$ cat src/rtl/mcpu_ctrl.sv
`default_nettype none
// ============================================================================
//  Module      : mcpu_ctrl
//  Description : Multi-cycle control FSM for the RV32I-subset CPU. Sequences
//                the shared ALU, memory port, PC, IR and register file.
//  Revision    : 1.0 - initial release
// ============================================================================
module mcpu_ctrl (
    input  logic       clk,
    input  logic       rst_n,
    input  logic [4:0] OPcode,
    input  logic [2:0] Fun3,
    input  logic       Fun7,
    input  logic       zero,
    input  logic       MIO_ready,
    output logic       MemReq,
    output logic       MemRW,
    output logic       IorD,
    output logic       IRWrite,
    output logic       PCWrite,
    output logic [1:0] PCSource,
    output logic       RegWrite,
    output logic [1:0] MemtoReg,
    output logic [1:0] ALUSrcA,
    output logic [1:0] ALUSrcB,
    output logic [3:0] ALU_Control,
    output logic [2:0] ImmSel,
    output logic       Branch,
    output logic       BranchN,
    output logic       illegal,
    output logic [3:0] state
);

    typedef enum logic [3:0] {
        S_FETCH    = 4'd0,
        S_DECODE   = 4'd1,
        S_EXE_R    = 4'd2,
        S_EXE_I    = 4'd3,
        S_ALU_WB   = 4'd4,
        S_MEM_ADDR = 4'd5,
        S_MEM_RD   = 4'd6,
        S_LD_WB    = 4'd7,
        S_MEM_WR   = 4'd8,
        S_BRANCH   = 4'd9,
        S_JAL      = 4'd10,
        S_JALR     = 4'd11,
        S_LUI      = 4'd12,
        S_ILLEGAL  = 4'd15
    } state_t;

    localparam logic [3:0] c_ALU_AND  = 4'b0000;
    localparam logic [3:0] c_ALU_OR   = 4'b0001;
    localparam logic [3:0] c_ALU_ADD  = 4'b0010;
    localparam logic [3:0] c_ALU_SUB  = 4'b0110;
    localparam logic [3:0] c_ALU_SLT  = 4'b0111;
    localparam logic [3:0] c_ALU_SLTU = 4'b1001;
    localparam logic [3:0] c_ALU_XOR  = 4'b1100;
    localparam logic [3:0] c_ALU_SRL  = 4'b1101;
    localparam logic [3:0] c_ALU_SLL  = 4'b1110;
    localparam logic [3:0] c_ALU_SRA  = 4'b1111;

    localparam logic [2:0] c_IMM_U = 3'b000;
    localparam logic [2:0] c_IMM_I = 3'b001;
    localparam logic [2:0] c_IMM_S = 3'b010;
    localparam logic [2:0] c_IMM_B = 3'b011;
    localparam logic [2:0] c_IMM_J = 3'b100;

    localparam logic [4:0] c_OP_R      = 5'b01100;
    localparam logic [4:0] c_OP_I      = 5'b00100;
    localparam logic [4:0] c_OP_LOAD   = 5'b00000;
    localparam logic [4:0] c_OP_STORE  = 5'b01000;
    localparam logic [4:0] c_OP_BRANCH = 5'b11000;
    localparam logic [4:0] c_OP_JAL    = 5'b11011;
    localparam logic [4:0] c_OP_JALR   = 5'b11001;
    localparam logic [4:0] c_OP_LUI    = 5'b01101;

    state_t r_state;
    state_t w_next_state;

    always_ff @(posedge clk or negedge rst_n) begin
        if (!rst_n) begin
            r_state <= S_FETCH;
        end else begin
            r_state <= w_next_state;
        end
    end

    assign state = r_state;

    // Outputs are forced low while reset is held so writes stop without waiting for a clock.
    always_comb begin
        w_next_state = S_FETCH;
        MemReq       = 1'b0;
        MemRW        = 1'b0;
        IorD         = 1'b0;
        IRWrite      = 1'b0;
        PCWrite      = 1'b0;
        PCSource     = 2'b00;
        RegWrite     = 1'b0;
        MemtoReg     = 2'b00;
        ALUSrcA      = 2'b00;
        ALUSrcB      = 2'b00;
        ALU_Control  = 4'b0000;
        ImmSel       = 3'b000;
        Branch       = 1'b0;
        BranchN      = 1'b0;
        illegal      = 1'b0;

        if (rst_n) begin
            case (r_state)
                S_FETCH: begin
                    MemReq      = 1'b1;
                    ALUSrcB     = 2'b01;
                    ALU_Control = c_ALU_ADD;
                    IRWrite     = MIO_ready;
                    PCWrite     = MIO_ready;
                    w_next_state = MIO_ready ? S_DECODE : S_FETCH;
                end

                S_DECODE: begin
                    ALUSrcA     = 2'b10;
                    ALUSrcB     = 2'b10;
                    ALU_Control = c_ALU_ADD;
                    ImmSel      = (OPcode == c_OP_BRANCH) ? c_IMM_B : c_IMM_J;
                    case (OPcode)
                        c_OP_R:      w_next_state = S_EXE_R;
                        c_OP_I:      w_next_state = S_EXE_I;
                        c_OP_LOAD:   w_next_state = S_MEM_ADDR;
                        c_OP_STORE:  w_next_state = S_MEM_ADDR;
                        c_OP_BRANCH: w_next_state = S_BRANCH;
                        c_OP_JAL:    w_next_state = S_JAL;
                        c_OP_JALR:   w_next_state = S_JALR;
                        c_OP_LUI:    w_next_state = S_LUI;
                        default:     w_next_state = S_ILLEGAL;
                    endcase
                end

                S_EXE_R: begin
                    ALUSrcA      = 2'b01;
                    ALUSrcB      = 2'b00;
                    w_next_state = S_ALU_WB;
                    case ({Fun3, Fun7})
                        4'b0000: ALU_Control = c_ALU_ADD;
                        4'b0001: ALU_Control = c_ALU_SUB;
                        4'b0010: ALU_Control = c_ALU_SLL;
                        4'b0100: ALU_Control = c_ALU_SLT;
                        4'b0110: ALU_Control = c_ALU_SLTU;
                        4'b1000: ALU_Control = c_ALU_XOR;
                        4'b1010: ALU_Control = c_ALU_SRL;
                        4'b1011: ALU_Control = c_ALU_SRA;
                        4'b1100: ALU_Control = c_ALU_OR;
                        4'b1110: ALU_Control = c_ALU_AND;
                        default: w_next_state = S_ILLEGAL;
                    endcase
                end

                S_EXE_I: begin
                    ALUSrcA      = 2'b01;
                    ALUSrcB      = 2'b10;
                    ImmSel       = c_IMM_I;
                    w_next_state = S_ALU_WB;
                    case (Fun3)
                        3'b000: ALU_Control = c_ALU_ADD;
                        3'b001: begin
                            ALU_Control = c_ALU_SLL;
                            if (Fun7) begin
                                w_next_state = S_ILLEGAL;
                            end
                        end
                        3'b010: ALU_Control = c_ALU_SLT;
                        3'b011: ALU_Control = c_ALU_SLTU;
                        3'b100: ALU_Control = c_ALU_XOR;
                        3'b101: ALU_Control = Fun7 ? c_ALU_SRA : c_ALU_SRL;
                        3'b110: ALU_Control = c_ALU_OR;
                        default: ALU_Control = c_ALU_AND;
                    endcase
                end

                S_ALU_WB: begin
                    RegWrite = 1'b1;
                    MemtoReg = 2'b00;
                end

                // Only loads and stores reach here; OPcode[3] separates them.
                S_MEM_ADDR: begin
                    ALUSrcA      = 2'b01;
                    ALUSrcB      = 2'b10;
                    ALU_Control  = c_ALU_ADD;
                    ImmSel       = OPcode[3] ? c_IMM_S : c_IMM_I;
                    w_next_state = OPcode[3] ? S_MEM_WR : S_MEM_RD;
                end

                S_MEM_RD: begin
                    MemReq       = 1'b1;
                    IorD         = 1'b1;
                    w_next_state = MIO_ready ? S_LD_WB : S_MEM_RD;
                end

                S_LD_WB: begin
                    RegWrite = 1'b1;
                    MemtoReg = 2'b01;
                end

                S_MEM_WR: begin
                    MemReq       = 1'b1;
                    MemRW        = 1'b1;
                    IorD         = 1'b1;
                    w_next_state = MIO_ready ? S_FETCH : S_MEM_WR;
                end

                S_BRANCH: begin
                    ALUSrcA     = 2'b01;
                    ALUSrcB     = 2'b00;
                    ALU_Control = c_ALU_SUB;
                    PCSource    = 2'b01;
                    case (Fun3)
                        3'b000: begin
                            Branch  = 1'b1;
                            PCWrite = zero;
                        end
                        3'b001: begin
                            BranchN = 1'b1;
                            PCWrite = ~zero;
                        end
                        default: w_next_state = S_ILLEGAL;
                    endcase
                end

                // Target was latched into ALUOut during DECODE.
                S_JAL: begin
                    RegWrite = 1'b1;
                    MemtoReg = 2'b10;
                    PCWrite  = 1'b1;
                    PCSource = 2'b01;
                end

                S_JALR: begin
                    ALUSrcA     = 2'b01;
                    ALUSrcB     = 2'b10;
                    ImmSel      = c_IMM_I;
                    ALU_Control = c_ALU_ADD;
                    PCSource    = 2'b00;
                    PCWrite     = 1'b1;
                    RegWrite    = 1'b1;
                    MemtoReg    = 2'b10;
                end

                S_LUI: begin
                    RegWrite = 1'b1;
                    MemtoReg = 2'b11;
                    ImmSel   = c_IMM_U;
                end

                S_ILLEGAL: begin
                    illegal = 1'b1;
                end

                default: w_next_state = S_FETCH;
            endcase
        end
    end

endmodule
`default_nettype wire

$ cat config.mk
export PLATFORM = ihp-sg13g2
export DESIGN_NAME = mcpu_ctrl
export DESIGN_NICKNAME = d
export VERILOG_FILES = /design/src/rtl/mcpu_ctrl.sv
export SDC_FILE = /design/constraint.sdc
export NUM_CORES = 1
export LEC_CHECK = 0
export ABC_AREA = 1
export BUFFER_PORTS_ARGS = -buffer_cell sg13g2_buf_2
export CAP_MARGIN = 20
export CELL_PAD_IN_SITES_DETAIL_PLACEMENT = 0
export CELL_PAD_IN_SITES_GLOBAL_PLACEMENT = 1
export CORE_MARGIN = 25
export CORE_UTILIZATION = 36
export DETAILED_ROUTE_END_ITERATION = 8
export PLACE_DENSITY_LB_ADDON = 0.1
export SLEW_MARGIN = 5
export SYNTH_ARGS = -nofsm -noshare
export SYNTH_HDL_FRONTEND = slang
export SYNTH_SLANG_ARGS = --single-unit
export TNS_END_PERCENT = 20
$ cat constraint.sdc
create_clock -name clk -period 1.6 [get_ports clk]
set_input_delay 0.16 -clock clk [delete_from_list [all_inputs] [get_ports clk]]
set_output_delay 0.16 -clock clk [all_outputs]
set_load 0.01 [all_outputs]
==> results.txt, run 1 <==
The run finished with clean final reports. The number of antenna diodes in the final layout is 0. Compared with the post-synthesis result, the final layout area differs by 26.1%. Dividing the detail-routed wire length by the instance count gives 20.5 µm. The max-slew violation count was 0. The number of flip-flops under the largest register name works out to 4. The logs give 41 for the I/O pin count and 1050 for the number of global-route vias before repair. The worst setup path is of the register to output pin kind. Y dimension of the die: 114 µm. Static timing analysis puts the maximum clock frequency at 0.785 GHz. The detailed router's first-iteration violation count was 51.

The later pin in the worst-skew pair is clocked with a latency of 140 ps. The run gives 2 as the maximum root-to-sink buffer count. In this run, synthesis produced a sequential element count of 4. The highest cell delay on the worst timing path was 270 ps; the number of max-cap violations was 0. The synthesized cell area came out at 1460 µm². The number of clock sinks came out at 4. After routing, the total negative slack on setup checks comes to 0 ps. The root buffer cell is buf_2. The total detailed-routing wirelength was 4260 µm; the level count of the clock H-tree was 1.

The number of setup buffers added after CTS is 0, and the max-fanout violation count is 0. Final hold violation count: 0. In this run the worst hold path is classified as input pin to register. The part of the Yosys area used for sequential elements came out at 0.134.

The number of standard-cell rows in the floorplan came out at 16. The headroom to the max-slew limit is 0.912, and the post-place instance area is 1820 µm². The tools report the hold buffer count at CTS as 0. The tools report the endpoint arrival time on the critical path as 1110 ps. The horizontal die dimension came out at 114 µm. Setup violations remaining at the end of the flow were counted as 0. The share of post-route cells with drive strength above 1 works out to 0.279. After legalization and detailed placement, the total HPWL measured 3780 µm. After detailed routing, the number of remaining DRC violations is 0.

For the initial antenna violation count, the log shows 0. The first detailed-routing pass took 4 iterations. The total track usage was 0.0458. The routability congestion estimate is 0.523.

At the end of the flow, the number of nets in the layout was 223. Kind of cell with the highest combined delay on the critical path: simple AND/OR/NAND/NOR gates. The number of distinct standard cells referenced by the synthesized netlist is 18.

Post-route clock skew: 6.33 ps. The number of fill cells was 281. After global routing the overflow that remains totals 0.

The number of buffers created by CTS is 3, and the quantity of gates resized following cts is 0. The run gives 0 as the final antenna-violating net count. The critical path buffer and inverter count works out to 2. Worst-case setup margin in the final layout: 326 ps.

Setup repair after global routing left no endpoint under its margin. The die covers 12900 µm². The slew at the pin closest to its max-slew limit is 220 ps. The instance count after placement with tap cells included came out at 205. The floorplan step defined a core boundary enclosing 3800 µm². By instance count, the cell type seen most on the critical path is nand2_1. Dividing the synthesized area by the synthesized cell count gives 8.81 µm². The wire length of the first global-routing pass was 6480 µm. The finished cells cover 1840 µm². For the static leakage, the log shows 124 nW. STA classifies the critical path startpoint as a register. The required time of the worst setup path is 1440 ps, and the count of yosys warnings during synthesis is 1. Critical-path cell with the highest stage delay: dfrbpq_1. Synthesis handed over a netlist of 166 instances.

The final worst-path cycle share came out at 0.796. The type of destination of the critical path is an output pin. The well tap count is 0, and the worst-case setup slack after placement is 471 ps.

Dividing the detail-routed via count by the number of cells gives 5.12. TritonCTS built the clock tree. The starting utilization of the core area was 0.385; the clock transition at the register clock pins on the worst setup and hold paths after CTS was 40 ps. Across all layers, the routed design uses 1064 vias. Across the VDD grid, the largest voltage drop is 0.00656 V. The worst path needs 1270 ps of the cycle, external delays included.

The pin count of the biggest net entering global routing is 9, and the maximum fanout encountered on the critical timing path is 7. The count of buffers added on input and output ports is 39. Walking the worst path, the cells encountered are inv_1 -> nor2_1 -> nand2_1 -> nand2_1 -> a21oi_1 -> nand2_1 -> nor2b_1 -> nor2b_1 -> buf_2.

The synthesized netlist net count came out at 179. Dividing total power by cell area gives a power density of 515 nW/µm². Once layout is complete, the cells apart from fillers number 208.
## where the power goes
group | switching (W) | internal (W)
logic | 0.000396 | 0.000245
registers | 0.0000480 | 0.000196
clock network | 0.0000280 | 0.0000366
## cells in the final DEF (no fill, tap or decap)
cell type and instances:
nor2_1 29, buf_2 42, dfrbpq_1 4, nand2b_2 1
nor2_2 6, nor3_1 8, nand2_1 41, nand2_2 3
a21oi_2 1, a21oi_1 21, o21ai_1 5, inv_2 5
buf_1 2, nand3_1 6, nor4_1 1, inv_1 25
and2_1 2, tielo 1, nor2b_1 5
## final timing paths
| kind | from | end | slack [ps] | depth (start not counted) |
|---|---|---|---|---|
| worst min-delay path | Fun7 | state[3]$_DFF_PN0_ | 230 | 3 |
| worst max register to register | state[2]$_DFF_PN0_ | state[0]$_DFF_PN0_ | 600 | 8 |
| worst min register to register | state[1]$_DFF_PN0_ | state[2]$_DFF_PN0_ | 550 | 4 |
| worst max-delay path | state[0]$_DFF_PN0_ | ALU_Control[1] | 330 | 9 |
| min in group asynchronous | rst_n | state[1]$_DFF_PN0_ | 260 | 1 |
| max in group asynchronous | rst_n | state[0]$_DFF_PN0_ | 1310 | 1 |
## worst register-to-register path, delay by kind of cell (launching register included)
kind,cells,stage delay [ps]
AOI/OAI and AO/OA,1,100
buffers and inverters,1,70
DFF,1,250
and+or+nand+nor,6,460
## cells by family after synthesis
logic type | synth area share
buf+inv | 0.128
compound gates | 0.171
simple gates | 0.562
other cells | 0.00496
flops | 0.134
## stage by stage
stage	hold slack [ps]	util	power (W)
floorplan	257	-	0.000653
global placement	369	0.478	0.000898
detailed placement	375	0.478	0.000898
CTS	226	0.485	0.000963
global route	225	0.485	0.00105
finish	227	0.485	0.000950
## metal layers
| metal | track usage | wire, µm |
|---|---|---|
| Metal3 | 0.0753 | 1880 |
| Metal4 | 0 | 55 |
| Metal2 | 0.112 | 2320 |
| Metal5 | 0 | 0 |
## cell usage after synthesis
cell type / number / share of area
nand2_1: 41 / 0.20
nor2_1: 29 / 0.14
inv_1: 25 / 0.093
a21oi_1: 21 / 0.13
nor3_1: 8 / 0.050
nand3_1: 6 / 0.037
nor2_2: 6 / 0.045
inv_2: 5 / 0.025
nor2b_1: 5 / 0.031
o21ai_1: 5 / 0.031
dfrbpq_1: 4 / 0.13
nand2_2: 3 / 0.022
and2_1: 2 / 0.012
buf_1: 2 / 0.0099
a21oi_2: 1 / 0.0099
nand2b_2: 1 / 0.0099
nor4_1: 1 / 0.0074
tielo: 1 / 0.0050
## final cells by class
type                       count  area [µm²]  share of cell area
multi-input combinational    129        1070               0.582
timing repair buffer          41         368               0.200
sequential                     4         196               0.106
inverter                      30         172              0.0935
clock buffer                   3        27.2              0.0148
tie                            1        7.26             0.00394
(Power assumes the default switching activity.)
==> run 2, diff against run 1 <==
--- a/config.mk
+++ b/config.mk
@@ -5,7 +5,7 @@
 export SDC_FILE = /design/constraint.sdc
 export NUM_CORES = 1
 export LEC_CHECK = 0
-export ABC_AREA = 1
+export ABC_AREA = 0
 export BUFFER_PORTS_ARGS = -buffer_cell sg13g2_buf_2
 export CAP_MARGIN = 20
 export CELL_PAD_IN_SITES_DETAIL_PLACEMENT = 0
==> constraint.sdc (replaced) <==
create_clock -name clk -period 1.25 [get_ports clk]
set_input_delay 0.125 -clock clk [delete_from_list [all_inputs] [get_ports clk]]
set_output_delay 0.125 -clock clk [all_outputs]
set_load 0.01 [all_outputs]
==> run 2 against run 1 <==
Net effect:
- via count is 3.1% higher
- wire length is 9.6% higher
- utilization is 3.3 points lower
- power is 34% higher
- flip-flop and latch count stayed put
==> results.txt, run 2 <==
The total detailed-routing wirelength came out at 4670 µm (was 4260 µm). The routability congestion estimate was 0.500 (was 0.523); the clock transition at the register clock pins on the worst setup and hold paths after CTS was 30 ps (was 40 ps). Counting I/O delays and the setup requirement, the final critical path takes 1170 ps.

The amount of wire on Metal4 after detailed routing was 65 µm (was 55 µm). For the wire length of the first global-routing pass, the log shows 7310 µm (was 6480 µm). The highest ir drop seen on vdd was 0.00305 V (was 0.00656 V). The static leakage was 146 nW (was 124 nW); the compound-cell area share of the yosys netlist was 0.252 (was 0.171). The total congestion overflow is 0 (unchanged), and the area of the core region is 4190 µm² (was 3800 µm²). The total track usage is 0.0475 (was 0.0458).

The final hold violation count came out at 0 (unchanged). Root buffer cell: buf_2 (unchanged). The endpoint arrival time on the critical path is 1040 ps (was 1110 ps), and the number of flip-flops under the largest register name is 4 (unchanged).

The part of the Yosys area used for sequential elements is 0.126 (was 0.134), and the total area of sequential cells is 200 µm² (was 196 µm²). The tools report the pin count of the biggest net entering global routing as 9 (unchanged). The level count of the clock H-tree was 1 (unchanged); the length of routed Metal3 wiring was 1940 µm (was 1880 µm). Final antenna-violating net count: 0 (unchanged). The share of post-route cells with drive strength above 1 is 0.286 (was 0.279). TritonCTS built the clock tree. Post-synth top cells: 18 x a21oi_1, 16 x nor2_1, 14 x o21ai_1 (was 41 x nand2_1, 29 x nor2_1, 25 x inv_1). The via count was 1097 (was 1064).

The mean instance size in the synthesized netlist was 10.9 µm² (was 8.81 µm²). Remaining routing DRC violations: 0 (unchanged). The count of final setup violators came out at 0 (unchanged). Highest cell delay on the worst timing path: 230 ps (was 270 ps). Type of the worst setup path: register to output pin (unchanged).

The tools report the count of mapped cells out of synthesis as 143 (was 166). Kind of cell with the highest combined delay on the critical path: simple AND/OR/NAND/NOR gates (unchanged). The maximum fanout encountered on the critical timing path was 7 (unchanged). Initial antenna violation count: 0 (unchanged).

The worst reg2reg path depth was 5 (was 8). For the hold buffer count at CTS, the log shows 0 (unchanged). The y dimension of the die was 116 µm (was 114 µm).

The combinational family with the most area after synthesis is simple AND/OR/NAND/NOR gates (unchanged). HPWL after detailed placement: 3920 µm (was 3780 µm). The fraction of the mapped netlist area in simple logic gates is 0.452 (was 0.562), and the well tap count is 0 (unchanged). The run gives 81.3 ps (was 326 ps) as the worst-case setup margin in the final layout. The run gives 1.52 ps (was 6.33 ps) as the post-route clock skew. The tools report the number of global-route vias before repair as 1125 (was 1050). The number of clock sinks was 4 (unchanged).

The number of standard-cell rows in the floorplan is 17 (was 16). Chain of cells forming the critical path: buf_1 -> nor3_2 -> and2_1 -> nor2b_1 -> buf_2 (was inv_1 -> nor2_1 -> nand2_1 -> nand2_1 -> a21oi_1 -> nand2_1 -> nor2b_1 -> nor2b_1 -> buf_2). The synthesized cell area came out at 1550 µm² (was 1460 µm²). Most frequent cell after synthesis: a21oi_1 (was nand2_1). The total power divided by cell area is 673 nW/µm² (was 515 nW/µm²). The number of distinct standard cells referenced by the synthesized netlist was 31 (was 18); the depth of the worst hold-timing path was 3 (unchanged). The kind of start point of the critical path was a register (unchanged). The run gives 13400 µm² (was 12900 µm²) as the total die area. Critical-path cell with the highest stage delay: dfrbpq_1 (unchanged). The run gives 1120 ps (was 1440 ps) as the required time of the worst setup path. Setup repair after global routing could not meet its margin everywhere.

The worst-case setup slack after placement came out at 161 ps (was 471 ps). The I/O pin count was 41 (unchanged); the maximum root-to-sink buffer count was 2 (unchanged). The tools report the area of combinational cells with multiple inputs as 1150 µm² (was 1070 µm²). Number of buffer cells added on primary ports: 39 (unchanged). Most common cell after layout, fill and taps aside: buf_2 (unchanged). The horizontal die dimension works out to 116 µm (was 114 µm). For the number of max-cap violations, the log shows 0 (unchanged).

The run gives 0.919 (was 0.912) as the headroom to the max-slew limit. The top flip-flop cell by instance count after synthesis was dfrbpq_1 (unchanged). The class of the worst hold path was input pin to register (unchanged). The multiplexer area fraction after synthesis came out at 0 (unchanged).

The average routed wire per standard cell was 24.7 µm (was 20.5 µm); the number of nets in the finished design was 204 (was 223). The post-synthesis share of cell area spent on xor and xnor gates was 0.0280 (was 0); the number of fill cells was 300 (was 281). The tools report the number of detailed-routing iterations run before antenna repair as 4 (unchanged). For the max-slew violation count, the log shows 0 (unchanged). The tools report the wire length on Metal2 as 2670 µm (was 2320 µm). For the final cell utilization of the core, the log shows 0.452 (was 0.485). Synthesis-stage register bit count: 4 (unchanged). The critical path buffer and inverter count works out to 2 (unchanged).

The slew at the pin closest to its max-slew limit came out at 204 ps (was 220 ps). The flow ran to the end, and the final reports show no timing, DRC or antenna violations. The logs give 78 (was 51) for the detailed router's first-iteration violation count and 156 (was 179) for the synthesized netlist net count. The largest area contributor in the synthesized netlist was dfrbpq_1 (was nand2_1). The tools report the type of destination of the critical path as an output pin (unchanged). The clock latency on the worst-skew pair was 140 ps (about the same); the antenna diode count was 0 (unchanged). The max-fanout violation count was 0 (unchanged); the area growth from synthesis to layout was 21.8% (was 26.1%).

The detailed-route vias per instance works out to 5.80 (was 5.12). The starting utilization of the core area is 0.371 (was 0.385), and the count of yosys warnings during synthesis is 1 (unchanged). The fraction of synthesized cell area taken by the top area cell type is 0.126 (was 0.203).

Most used cells in the layout excluding fill and tap cells: 44 x buf_2, 18 x a21oi_1, 15 x nor2_1 (was 42 x buf_2, 41 x nand2_1, 29 x nor2_1). The final setup TNS is 0 ps (unchanged). The maximum frequency from static timing analysis is 0.856 GHz, and the number of stages on the worst setup path is 5 (was 9). The final worst-path cycle share came out at 0.935. Main area contributors after synthesis: dfrbpq_1 13%, a21oi_1 11%, o21ai_1 8.2%, nor2_1 7.5%, nor2b_1 5.8% (was nand2_1 20%, nor2_1 14%, dfrbpq_1 13%, a21oi_1 13%, inv_1 9.3%). Number of buffers created by CTS: 3 (unchanged).
-- run 2: cell count changes in the layout (fill, tap and decap cells not counted), sizes merged, moves of 4 or more --
| cell | before | now |
|---|---|---|
| a21oi | 22 | 18 |
| a22oi | 0 | 8 |
| buf | 44 | 56 |
| inv | 30 | 7 |
| nand2 | 44 | 11 |
| nand2b | 1 | 7 |
| nor2 | 35 | 17 |
| nor2b | 5 | 10 |
| o21ai | 5 | 14 |
| or2 | 0 | 5 |
-- run 2: layout make-up --
type,count,area share
multi-input cells,121,0.607
inverters,7,0.0268
flip-flops and latches,4,0.105
repair buffers,53,0.242
tie cells,1,0.00383
clock buffers,3,0.0144
-- run 2: final timing paths --
path                                    start                 end  slack, ps
min in group asynchronous               rst_n  state[3]$_DFF_PN0_        540
setup reg to reg           state[3]$_DFF_PN0_  state[1]$_DFF_PN0_        200
max in group asynchronous               rst_n  state[1]$_DFF_PN0_        690
hold / removal                      OPcode[1]  state[1]$_DFF_PN0_        300
setup / recovery           state[3]$_DFF_PN0_           ImmSel[2]         80
hold reg to reg            state[1]$_DFF_PN0_  state[3]$_DFF_PN0_        450
-- run 2: metrics by stage --
step / cells / hold slack (ps) / instance area (µm²) / total power [W]
2_1_floorplan: 143 / 222 / 1550 / 0.000953
3_3_place_gp: 186 / 435 / 1850 / 0.00117
3_5_place_dp: 186 / 441 / 1850 / 0.00118
4_1_cts: 189 / 299 / 1870 / 0.00126
5_1_grt: 189 / 325 / 1890 / 0.00141
6_report: 189 / 302 / 1890 / 0.00128
-- run 2: worst min-delay path, delay by kind of cell --
family	cells	cell delay, ps
buffers and inverters	1	90
AOI/OAI and AO/OA	2	170
-- run 2: where the power goes --
group / switching, W / internal [W]
sequential: 0.0000651 / 0.000251
clock: 0.0000311 / 0.0000467
combinational: 0.000511 / 0.000371
-- run 2: cells by family after synthesis --
kind of cell,count (synthesis)
AND/OR/NAND/NOR,77
flip-flops,4
other,1
AO/OA/AOI/OAI,41
buffers and inverters,17
XOR/XNOR,3
-- run 2: what timing repair did --
item / in CTS / in global routing
gates resized for setup: 0 / 7
setup buffers: 0 / 0
endpoints found under the setup margin: 0 / 12
-- run 2: metal layers --
metal	vias up	global-route usage	share of wire
Metal4	0	0	0.014
Metal1	584	-	-
Metal2	503	0.127	0.57
Metal5	-	0	0
Metal3	10	0.0694	0.41
==> run 3, diff against run 2 <==
--- a/config.mk
+++ b/config.mk
@@ -11,7 +11,7 @@
 export CELL_PAD_IN_SITES_DETAIL_PLACEMENT = 0
 export CELL_PAD_IN_SITES_GLOBAL_PLACEMENT = 1
 export CORE_MARGIN = 25
-export CORE_UTILIZATION = 36
+export CORE_UTILIZATION = 26
 export DETAILED_ROUTE_END_ITERATION = 8
 export PLACE_DENSITY_LB_ADDON = 0.1
 export SLEW_MARGIN = 5
==> run 3 against run 2 <==
Net effect:
- clock-buffer cell count stayed put
- maximum frequency is 1.9% higher
- power is 4.2% higher
- die area is 21% higher
- sequential share of layout area hardly changed
- non-clock buffer count is 1 higher
- global-route usage is 0.79 points lower
- first-iteration DRC count is 36% lower
- design area is 1.7% higher
- critical path depth is 1 higher
- register-to-register slack better by 40 ps
==> results.txt, run 3 (synthesized netlist as in run 2, its figures left out) <==
The number of buffer cells added on primary ports was 39 (unchanged); the number of nets in the finished design was 205 (was 204). The static leakage came out at 244 nW (was 146 nW). The run gives 0 (unchanged) as the max-fanout violation count.

The most common cell after layout, fill and taps aside is buf_2 (unchanged). The tools report the final standard cell count with taps included and fillers excluded as 190 (was 189). The type of the worst setup path is register to output pin (unchanged). The number of max-cap violations was 0 (unchanged); the wire length of the first global-routing pass was 7310 µm (unchanged).

Detailed router's first-iteration violation count: 50 (was 78). Class of the worst hold path: input pin to async pin (was input pin to register). The slew at the pin closest to its max-slew limit works out to 201 ps (was 204 ps). The type of destination of the critical path was an output pin (unchanged). The run gives 0 (unchanged) as the final hold violation count. The time the worst path needs with I/O delays and setup is 1150 ps (was 1170 ps). The number of flip-flops under the largest register name came out at 4 (unchanged). Setup repair after global routing left no endpoint under its margin. The tools report the antenna diode count as 0 (unchanged). The total detailed-routing wirelength came out at 4720 µm (was 4670 µm).

The endpoint arrival time on the critical path was 1020 ps (was 1040 ps). The run gives 0 (unchanged) as the count of final setup violators. For the Metal3 usage, the log shows 0.0567 (was 0.0694). The area of combinational cells with multiple inputs was 1150 µm² (about the same); the clock latency on the worst-skew pair was 150 ps (was 140 ps). The via count came out at 1102 (was 1097).

TritonCTS built the clock tree. Initial antenna violation count: 0 (unchanged). For the number of buffers created by CTS, the log shows 3 (unchanged). The detailed-route vias per instance works out to 5.80 (about the same). The max-slew violation count was 0 (unchanged); the Metal4 usage in global routing was 0 (unchanged). The area of the core region is 5810 µm² (was 4190 µm²). The flow ran to the end, and the final reports show no timing, DRC or antenna violations. The worst reg2reg path startpoint is state[3]$_DFF_PN0_ (unchanged). The well tap count is 0 (unchanged), and the total track usage is 0.0396 (was 0.0475). The maximum fanout encountered on the critical timing path was 8 (was 7); the total power divided by cell area was 690 nW/µm² (was 673 nW/µm²).

The run gives 0.920 (was 0.919) as the headroom to the max-slew limit. The tools report the start point of the critical path as state[2]$_DFF_PN0_ (was state[3]$_DFF_PN0_). The instance count after placement with tap cells included is 186 (unchanged), and the worst hold-check slack is 194 ps (was 302 ps). The share of post-route cells with drive strength above 1 came out at 0.300 (was 0.286).

Final design area excluding fillers: 1930 µm² (was 1890 µm²). The total die area was 16200 µm² (was 13400 µm²); the level count of the clock H-tree was 1 (unchanged). The number of fill cells is 432 (was 300), and the maximum frequency from static timing analysis is 0.872 GHz (was 0.856 GHz). The total congestion overflow was 0 (unchanged).

The area growth from synthesis to layout is 23.9% (was 21.8%). The pin count of the biggest net entering global routing was 9 (unchanged); the hold buffer count at CTS was 0 (unchanged). Clock transition at the register clock pins on the worst setup and hold paths after CTS: 30 ps (about the same). The run gives 4 (unchanged) as the number of clock sinks. The average routed wire per standard cell came out at 24.9 µm (was 24.7 µm).

The logs give 1850 µm² (about the same) for the post-place instance area and 0.108 (was 0.127) for the Metal2 usage in global routing. The tools report the number of detailed-routing iterations run before antenna repair as 4 (unchanged). The tools report the required time of the worst setup path as 1120 ps (about the same). The logs give 203 µm² (was 200 µm²) for the total area of sequential cells and 0.00231 V (was 0.00305 V) for the highest ir drop seen on vdd. The final worst-path cycle share is 0.917 (was 0.935), and the final antenna-violating net count is 0 (unchanged).

The starting utilization of the core area was 0.268 (was 0.371); the post-route clock skew was 0.0880 ps (was 1.52 ps). The most utilized layer in the global route result was Metal2 (unchanged). Routability congestion estimate: 0.492 (was 0.500). The tools report the root buffer cell as buf_4 (was buf_2). The I/O pin count came out at 41 (unchanged). Most used cells in the layout excluding fill and tap cells: 42 x buf_2, 18 x a21oi_1, 15 x nor2_1 (was 44 x buf_2, 18 x a21oi_1, 15 x nor2_1).

The horizontal die dimension was 127 µm (was 116 µm); the y dimension of the die was 127 µm (was 116 µm). The kind of start point of the critical path was a register (unchanged). The tools report the maximum root-to-sink buffer count as 2 (unchanged).

The remaining routing DRC violations is 0 (unchanged). The final setup TNS was 0 ps (unchanged). For the HPWL after detailed placement, the log shows 4010 µm (was 3920 µm). The number of standard-cell rows in the floorplan is 20 (was 17), and the number of global-route vias before repair is 1085 (was 1125).
run 3: timing repair:
action                                  in CTS  in global routing
gates resized for setup                      3                  5
setup buffers                                0                  1
endpoints found under the setup margin       4                  5
pin swaps                                    0                  1
run 3: through the flow:
| stage | util | power, W | setup WS, ps |
|---|---|---|---|
| after floorplan | - | 0.000953 | 295 |
| after global placement | 0.319 | 0.00121 | 113 |
| after detailed placement | 0.319 | 0.00119 | 120 |
| after CTS | 0.328 | 0.00132 | 9.82 |
| after global routing | 0.332 | 0.00146 | 0.962 |
| final | 0.332 | 0.00133 | 104 |
run 3: critical path, stage by stage (launching register included):
cell and delay, ps:
dfrbpq_2 230, buf_1 120, nor2b_1 140, and2_1 110, o21ai_1 80, a21oi_1 100, buf_2 100
run 3: layout make-up:
class	instances	share of cell area
multi-input cells	121	0.599
repair buffers	54	0.243
flip-flops and latches	4	0.105
inverters	7	0.0264
clock buffers	3	0.0226
tie cells	1	0.00377
run 3: path summary, 6_finish.rpt:
check                           depth (start not counted)            endpoint  slack (ps)
worst max register to register                          5  state[1]$_DFF_PN0_         240
max in group asynchronous                               2  state[1]$_DFF_PN0_         860
worst min-delay path                                    1  state[3]$_DFF_PN0_         190
min in group clk                                        3  state[1]$_DFF_PN0_         280
worst min register to register                          3  state[3]$_DFF_PN0_         480
worst max-delay path                                    6           ImmSel[0]         100
run 3: report_power, final:
part,internal [W],switching [W]
logic,0.000377,0.000500
registers,0.000256,0.0000774
clock network,0.0000870,0.0000324
total,0.000719,0.000610
run 3: routing by layer:
| layer | vias to the layer above | part of all wire | wire length [µm] |
|---|---|---|---|
| Metal5 | - | 0 | 0 |
| Metal4 | 0 | 0.011 | 52 |
| Metal2 | 496 | 0.58 | 2750 |
| Metal1 | 590 | - | - |
| Metal3 | 16 | 0.41 | 1920 |
